`config.mk`:
```
export PLATFORM = asap7
export DESIGN_NAME = sign_narrower_16in_8out
export DESIGN_NICKNAME = d
export VERILOG_FILES = /design/src/rtl/narrow_pkg.sv /design/src/rtl/narrow_fifo2.sv /design/src/rtl/sign_narrower_16in_8out.sv
export SDC_FILE = /design/constraint.sdc
export NUM_CORES = 1
export LEC_CHECK = 0
export BUFFER_PORTS_ARGS = -buffer_cell BUFx2_ASAP7_75t_R
export CAP_MARGIN = 25
export CELL_PAD_IN_SITES_DETAIL_PLACEMENT = 1
export CELL_PAD_IN_SITES_GLOBAL_PLACEMENT = 1
export CORE_MARGIN = 2.5
export CORE_UTILIZATION = 39
export CORNER = BC
export DETAILED_ROUTE_END_ITERATION = 12
export GPL_TIMING_DRIVEN = 0
export PLACE_DENSITY = 0.81
export SLEW_MARGIN = 40
export SYNTH_ARGS = -nofsm -noshare
export SYNTH_HDL_FRONTEND = slang
export SYNTH_SLANG_ARGS = --single-unit
```
`constraint.sdc`:
```
# times in ps, capacitances in fF
create_clock -name clk -period 170 [get_ports clk]
set_input_delay 34 -clock clk [delete_from_list [all_inputs] [get_ports clk]]
set_output_delay 34 -clock clk [all_outputs]
set_load 3 [all_outputs]
```
`src/rtl/narrow_pkg.sv`:
```
// Shared constants and types for the 16-to-8 bit sign narrower.
// Width defaults, FIFO state encoding, mode encoding and 8-bit saturation limits.
package narrow_pkg;

    localparam int DEF_IN_W  = 16;
    localparam int DEF_OUT_W = 8;
    localparam int DEF_CNT_W = 8;

    typedef enum logic [1:0] {
        EMPTY = 2'b00,
        ONE   = 2'b01,
        FULL  = 2'b10
    } fifo_state_e;

    localparam logic MODE_SAT   = 1'b1;
    localparam logic MODE_TRUNC = 1'b0;

    localparam logic [7:0] SAT_POS = 8'h7F;
    localparam logic [7:0] SAT_NEG = 8'h80;

endpackage

```
`src/rtl/narrow_fifo2.sv`:
```
// Two-entry FIFO with a three-state occupancy machine; slot 0 is always the head.
// A simultaneous push/pop with one entry replaces the head in place.
module narrow_fifo2
    import narrow_pkg::*;
#(
    parameter int W = 9
) (
    input  logic         clk,
    input  logic         rst_n,
    input  logic         push_i,
    input  logic         pop_i,
    input  logic [W-1:0] din_i,
    output logic [W-1:0] dout_o,
    output logic         full_o,
    output logic         empty_o
);

    fifo_state_e  state_q;
    fifo_state_e  state_d;
    logic [W-1:0] mem_q [2];
    logic [W-1:0] mem_d [2];
    logic         push_ok;
    logic         pop_ok;

    assign full_o  = (state_q == FULL);
    assign empty_o = (state_q == EMPTY);
    assign push_ok = push_i && !full_o;
    assign pop_ok  = pop_i && !empty_o;
    assign dout_o  = mem_q[0];

    always_ff @(posedge clk or negedge rst_n) begin
        if (!rst_n) begin
            state_q <= EMPTY;
        end else begin
            state_q <= state_d;
        end
    end

    always_comb begin
        state_d  = state_q;
        mem_d[0] = mem_q[0];
        mem_d[1] = mem_q[1];
        case (state_q)
            EMPTY: begin
                if (push_ok) begin
                    state_d  = ONE;
                    mem_d[0] = din_i;
                end
            end
            ONE: begin
                if (push_ok && pop_ok) begin
                    mem_d[0] = din_i;
                end else if (push_ok) begin
                    state_d  = FULL;
                    mem_d[1] = din_i;
                end else if (pop_ok) begin
                    state_d = EMPTY;
                end
            end
            FULL: begin
                // Push is blocked here, so only a pop can move the tail forward.
                if (pop_ok) begin
                    state_d  = ONE;
                    mem_d[0] = mem_q[1];
                end
            end
            default: begin
                state_d = EMPTY;
            end
        endcase
    end

    for (genvar gi = 0; gi < 2; gi++) begin : g_slot
        always_ff @(posedge clk or negedge rst_n) begin
            if (!rst_n) begin
                mem_q[gi] <= '0;
            end else begin
                mem_q[gi] <= mem_d[gi];
            end
        end
    end

endmodule

```
`src/rtl/sign_narrower_16in_8out.sv`:
```
// Narrows two's-complement words to bytes (saturate or truncate), flags and counts
// non-representable inputs, and buffers results in a two-entry output FIFO.
module sign_narrower_16in_8out
    import narrow_pkg::*;
#(
    parameter int IN_W  = DEF_IN_W,
    parameter int OUT_W = DEF_OUT_W,
    parameter int CNT_W = DEF_CNT_W
) (
    input  logic             clk,
    input  logic             rst_n,
    input  logic             in_valid,
    output logic             in_ready,
    input  logic [IN_W-1:0]  in_data,
    input  logic             in_sat,
    output logic             out_valid,
    input  logic             out_ready,
    output logic [OUT_W-1:0] out_data,
    output logic             out_ovf,
    output logic             ovf_sticky,
    output logic [CNT_W-1:0] ovf_count,
    input  logic             clr_stats
);

    localparam int HI_W = IN_W - OUT_W + 1;
    localparam logic [OUT_W-1:0] SAT_POS_W = {1'b0, {(OUT_W-1){1'b1}}};
    localparam logic [OUT_W-1:0] SAT_NEG_W = {1'b1, {(OUT_W-1){1'b0}}};

    logic [HI_W-1:0]  upper;
    logic             ovf;
    logic [OUT_W-1:0] byte_n;
    logic             push;
    logic             pop;
    logic             fifo_full;
    logic             fifo_empty;
    logic [OUT_W:0]   fifo_dout;

    logic             sticky_q;
    logic             sticky_d;
    logic [CNT_W-1:0] count_q;
    logic [CNT_W-1:0] count_d;

    // Representable exactly when the sign bit of the byte matches every discarded bit.
    assign upper = in_data[IN_W-1:OUT_W-1];
    assign ovf   = !((&upper) || !(|upper));

    always_comb begin
        byte_n = in_data[OUT_W-1:0];
        if (ovf && (in_sat == MODE_SAT)) begin
            byte_n = in_data[IN_W-1] ? SAT_NEG_W : SAT_POS_W;
        end
    end

    assign in_ready  = !fifo_full;
    assign out_valid = !fifo_empty;
    assign push      = in_valid && in_ready;
    assign pop       = out_valid && out_ready;

    narrow_fifo2 #(
        .W (OUT_W + 1)
    ) u_fifo (
        .clk     (clk),
        .rst_n   (rst_n),
        .push_i  (push),
        .pop_i   (pop),
        .din_i   ({byte_n, ovf}),
        .dout_o  (fifo_dout),
        .full_o  (fifo_full),
        .empty_o (fifo_empty)
    );

    assign out_data = fifo_dout[OUT_W:1];
    assign out_ovf  = fifo_dout[0];

    // A clear wins over a same-cycle overflow; that overflow is dropped.
    always_comb begin
        sticky_d = sticky_q;
        count_d  = count_q;
        if (clr_stats) begin
            sticky_d = 1'b0;
            count_d  = '0;
        end else if (push && ovf) begin
            sticky_d = 1'b1;
            if (count_q != '1) begin
                count_d = count_q + CNT_W'(1);
            end
        end
    end

    always_ff @(posedge clk or negedge rst_n) begin
        if (!rst_n) begin
            sticky_q <= 1'b0;
            count_q  <= '0;
        end else begin
            sticky_q <= sticky_d;
            count_q  <= count_d;
        end
    end

    assign ovf_sticky = sticky_q;
    assign ovf_count  = count_q;

endmodule

```
==> impl_metrics.tcl <==
set metrics [dict create \
    path_class "flip-flop to flip-flop" \
    h-tree-depth 2 \
    critPathArrivalTime_ps 209 \
    numPortBuffers 40 \
    p_per_area_nw_per_um2 27640 \
    initial_core_util 0.4078 \
    r2r_end "ovf_count[4]$_DFFE_PN0P_" \
    cellLeakagePower_nw 18.91 \
    die_x_um 13.14 \
    critPathCaptureType "flip-flop" \
    clk_pin_slew_ps 20 \
    postCtsHoldBufs 0 \
    synthArstFlopShare 1.000 \
    numCtsBuffers 5 \
    postRouteAntennaNets 0 \
    fin_hold_ws_ps 5.651 \
    maxCapViolations 0 \
    setup_slack_ps -15.58 \
    tightestPinTransition_ps 95.95 \
    cts_tree "done" \
    rsz0062_at_grt "true" \
    vias 1969 \
    drt-total-wl_um 620 \
    path_cells "OR5x2 > OR3x1 > AND5x2 > NAND2x1 > AND3x2" \
    die_area_um2 172.7 \
    viasPerCell 5.878 \
    postSynthCellCount 186 \
    rrSetupSlack_ps -16 \
    startpoint_type "flip-flop" \
    grt_pass1_wl_um 984 \
    wl_m3_um 291 \
    clockRootBuffer "BUFx2" \
    synthFlopType "DFFASRHQNx1" \
    cts.sink_count 29 \
    ys_warn_count 1 \
    fin_util 0.5471 \
    area_delta_synth_final_pct 34.16 \
    yosysMostFrequentCell "DFFASRHQNx1" \
    rows 29 \
    power_switching_w 0.0003130 \
    p_seq_frac 0.360 \
    grt_overflow 0 \
    ys_ff_latch 29 \
    setup_viol 17 \
    synth_common_cells "DFFASRHQNx1, INVx1, AO21x1" \
    yosysUniqueCellTypes 38 \
    dp_hpwl_um 481 \
    violations "negative setup slack" \
    track_usage 0.04372 \
    r2r_cells 5 \
    drt_iter0_drc 44 \
    hold_path_end "ovf_sticky$_DFFE_PN0P_" \
    hp-start "clr_stats" \
    avgSynthCellArea_um2 0.1391 \
    clock_latency_ps 36 \
    r2r_start "ovf_count[1]$_DFFE_PN0P_" \
    first_pass_iters 3 \
    combPwrFrac 0.410 \
    fmax_mhz 5389 \
    slew_viol_final 0 \
    hp-class "primary input to flip-flop" \
    grt_pass1_vias 1973 \
    power.share.clock 0.230 \
    die_h_um 13.14 \
    critPathMaxStageDelay_ps 47 \
    cp_slowest_cell "DFFASRHQNx1" \
    hold_depth 2 \
    grt_max_degree 30 \
    crit_family "simple AND/OR/NAND/NOR gates" \
    worst_clock_skew_ps 2.616 \
    cp_num_buf_inv 0 \
    drc 0 \
    m2_length_um 235 \
    status "finished with violations" \
    fin_crit_ps 185.6 \
    max-vdd-ir-drop_uv 4618 \
    post_drt_wl_per_cell_um 1.851 \
    ys_seq_area_frac 0.4250 \
    yosys-top-cells-area "DFFASRHQNx1, AO21x1, NAND2x1" \
    slew_headroom 0.7002 \
    hold_viol 0 \
    routed.top_layer "M5" \
    p_int_w 0.0006462 \
    yosys.area.top_type "DFFASRHQNx1" \
    n_antenna_cell 0 \
    swShare 0.3263 \
    ioPinCount 42 \
    cp_max_fo 7 \
    drive_gt1_frac 0.4477 \
    synth_top_area_frac 0.4250 \
    required_ps 194 \
    nets 298 \
    wl_m4_um 58 \
    syn_area_um2 25.87 \
    period_share 1.092 \
    place.gp.congestion 0.5410 \
    core_um2 63.42 \
    cts_max_path_buffers 2 \
]
-- layout make-up --
type / instances / area, um^2
Fill cell: 507 / 28.72
Multi-Input combinational cell: 113 / 12.23
Sequential cell: 29 / 10.99
Timing Repair Buffer: 57 / 4.811
Tap cell: 58 / 1.691
Buffer: 15 / 1.473
Inverter: 26 / 1.283
Tie cell: 29 / 1.268
Clock buffer: 8 / 0.9477
-- stage by stage --
| stage | power [W] | setup WS, ps | TNS, ps | instances | cell area (um^2) |
|---|---|---|---|---|---|
| 4_1_cts | 0.0009488 | -16.06 | -126.4 | 328 | 33.74 |
| 5_1_grt | 0.0009957 | -18.68 | -153.7 | 335 | 34.70 |
| 3_3_place_gp | 0.0007068 | -24.37 | -436.4 | 312 | 31.87 |
| 2_1_floorplan | 0.0006309 | -12.42 | -45.25 | 214 | 27.26 |
| 3_5_place_dp | 0.0007129 | -25.94 | -457.8 | 312 | 31.87 |
| 6_report | 0.0009592 | -15.58 | -98.08 | 335 | 34.70 |
-- repair_timing --
action,4_1_cts,5_1_grt
endpoints found under the setup margin,27,27
pin swaps,4,7
cloned,1,0
setup buffers,9,7
gates resized for setup,12,7
-- worst max-delay path by stage --
stage / start / to / depth (start not counted)
2_1_floorplan: u_fifo.state_q[1]$_DFFE_PN0P_ / ovf_count[0]$_DFFE_PN0P_ / 8
3_3_place_gp: in_data[15] / u_fifo.dout_o[8]$_DFFE_PN0P_ / 7
3_5_place_dp: in_data[15] / u_fifo.dout_o[8]$_DFFE_PN0P_ / 7
4_1_cts: ovf_count[2]$_DFFE_PN0P_ / ovf_count[4]$_DFFE_PN0P_ / 5
5_1_grt: ovf_count[1]$_DFFE_PN0P_ / ovf_count[4]$_DFFE_PN0P_ / 5
6_report: ovf_count[1]$_DFFE_PN0P_ / ovf_count[4]$_DFFE_PN0P_ / 5
-- cell usage in the layout (no fill, tap or decap), types with 2 or more instances in the layout --
master | Yosys | routed
AND2x2 | 7 | 6
AND3x1 | 6 | 6
AND3x2 | 3 | 3
AND4x1 | 3 | 3
AO21x1 | 21 | 21
AO22x2 | 7 | 7
AOI21x1 | 9 | 9
BUFx2 | 13 | 52
BUFx3 | 2 | 13
BUFx6f | 1 | 11
BUFx8 | 0 | 2
DFFASRHQNx1 | 29 | 29
INVx1 | 24 | 24
NAND2x1 | 14 | 12
NAND2x2 | 0 | 2
NOR2x1 | 3 | 3
NOR3x1 | 3 | 3
OA21x2 | 10 | 10
OA22x2 | 2 | 2
OAI21x1 | 2 | 2
OR2x2 | 3 | 3
OR3x1 | 5 | 5
OR3x2 | 2 | 2
TIEHIx1 | 1 | 29
-- logic make-up (layout without fill, tap and decap cells) --
family	Yosys count	in the layout	share of synthesized area
buffers and inverters	43	106	0.1082
AND/OR/NAND/NOR	56	56	0.2193
AO/OA/AOI/OAI	56	56	0.2396
other	1	29	0.001691
XOR/XNOR	1	1	0.006201
flip-flops	29	29	0.4250
-- layer usage --
metal | global-route usage | vias up
M5 | 0.02133 | 0
M1 | - | 776
M3 | 0.08457 | 79
M2 | 0.08654 | 1087
M4 | 0.02094 | 27
M7 | 0 | -
M6 | 0 | 0
-- flip-flops by register name (all words and copies together) (netlist names) --
register / flops
u_fifo.dout_o: 9
u_fifo.mem_q: 9
ovf_count: 8
u_fifo.state_q: 2
ovf_sticky: 1
-- power by group through the flow --
stage          Clock, W  Sequential (W)  Combinational [W]
2_1_floorplan         0        0.000347           0.000284
3_3_place_gp          0        0.000350           0.000357
3_5_place_dp          0        0.000352           0.000361
4_1_cts        0.000224        0.000345           0.000380
5_1_grt        0.000231        0.000349           0.000415
6_report       0.000221        0.000345           0.000393
(Power assumes the default switching activity.)
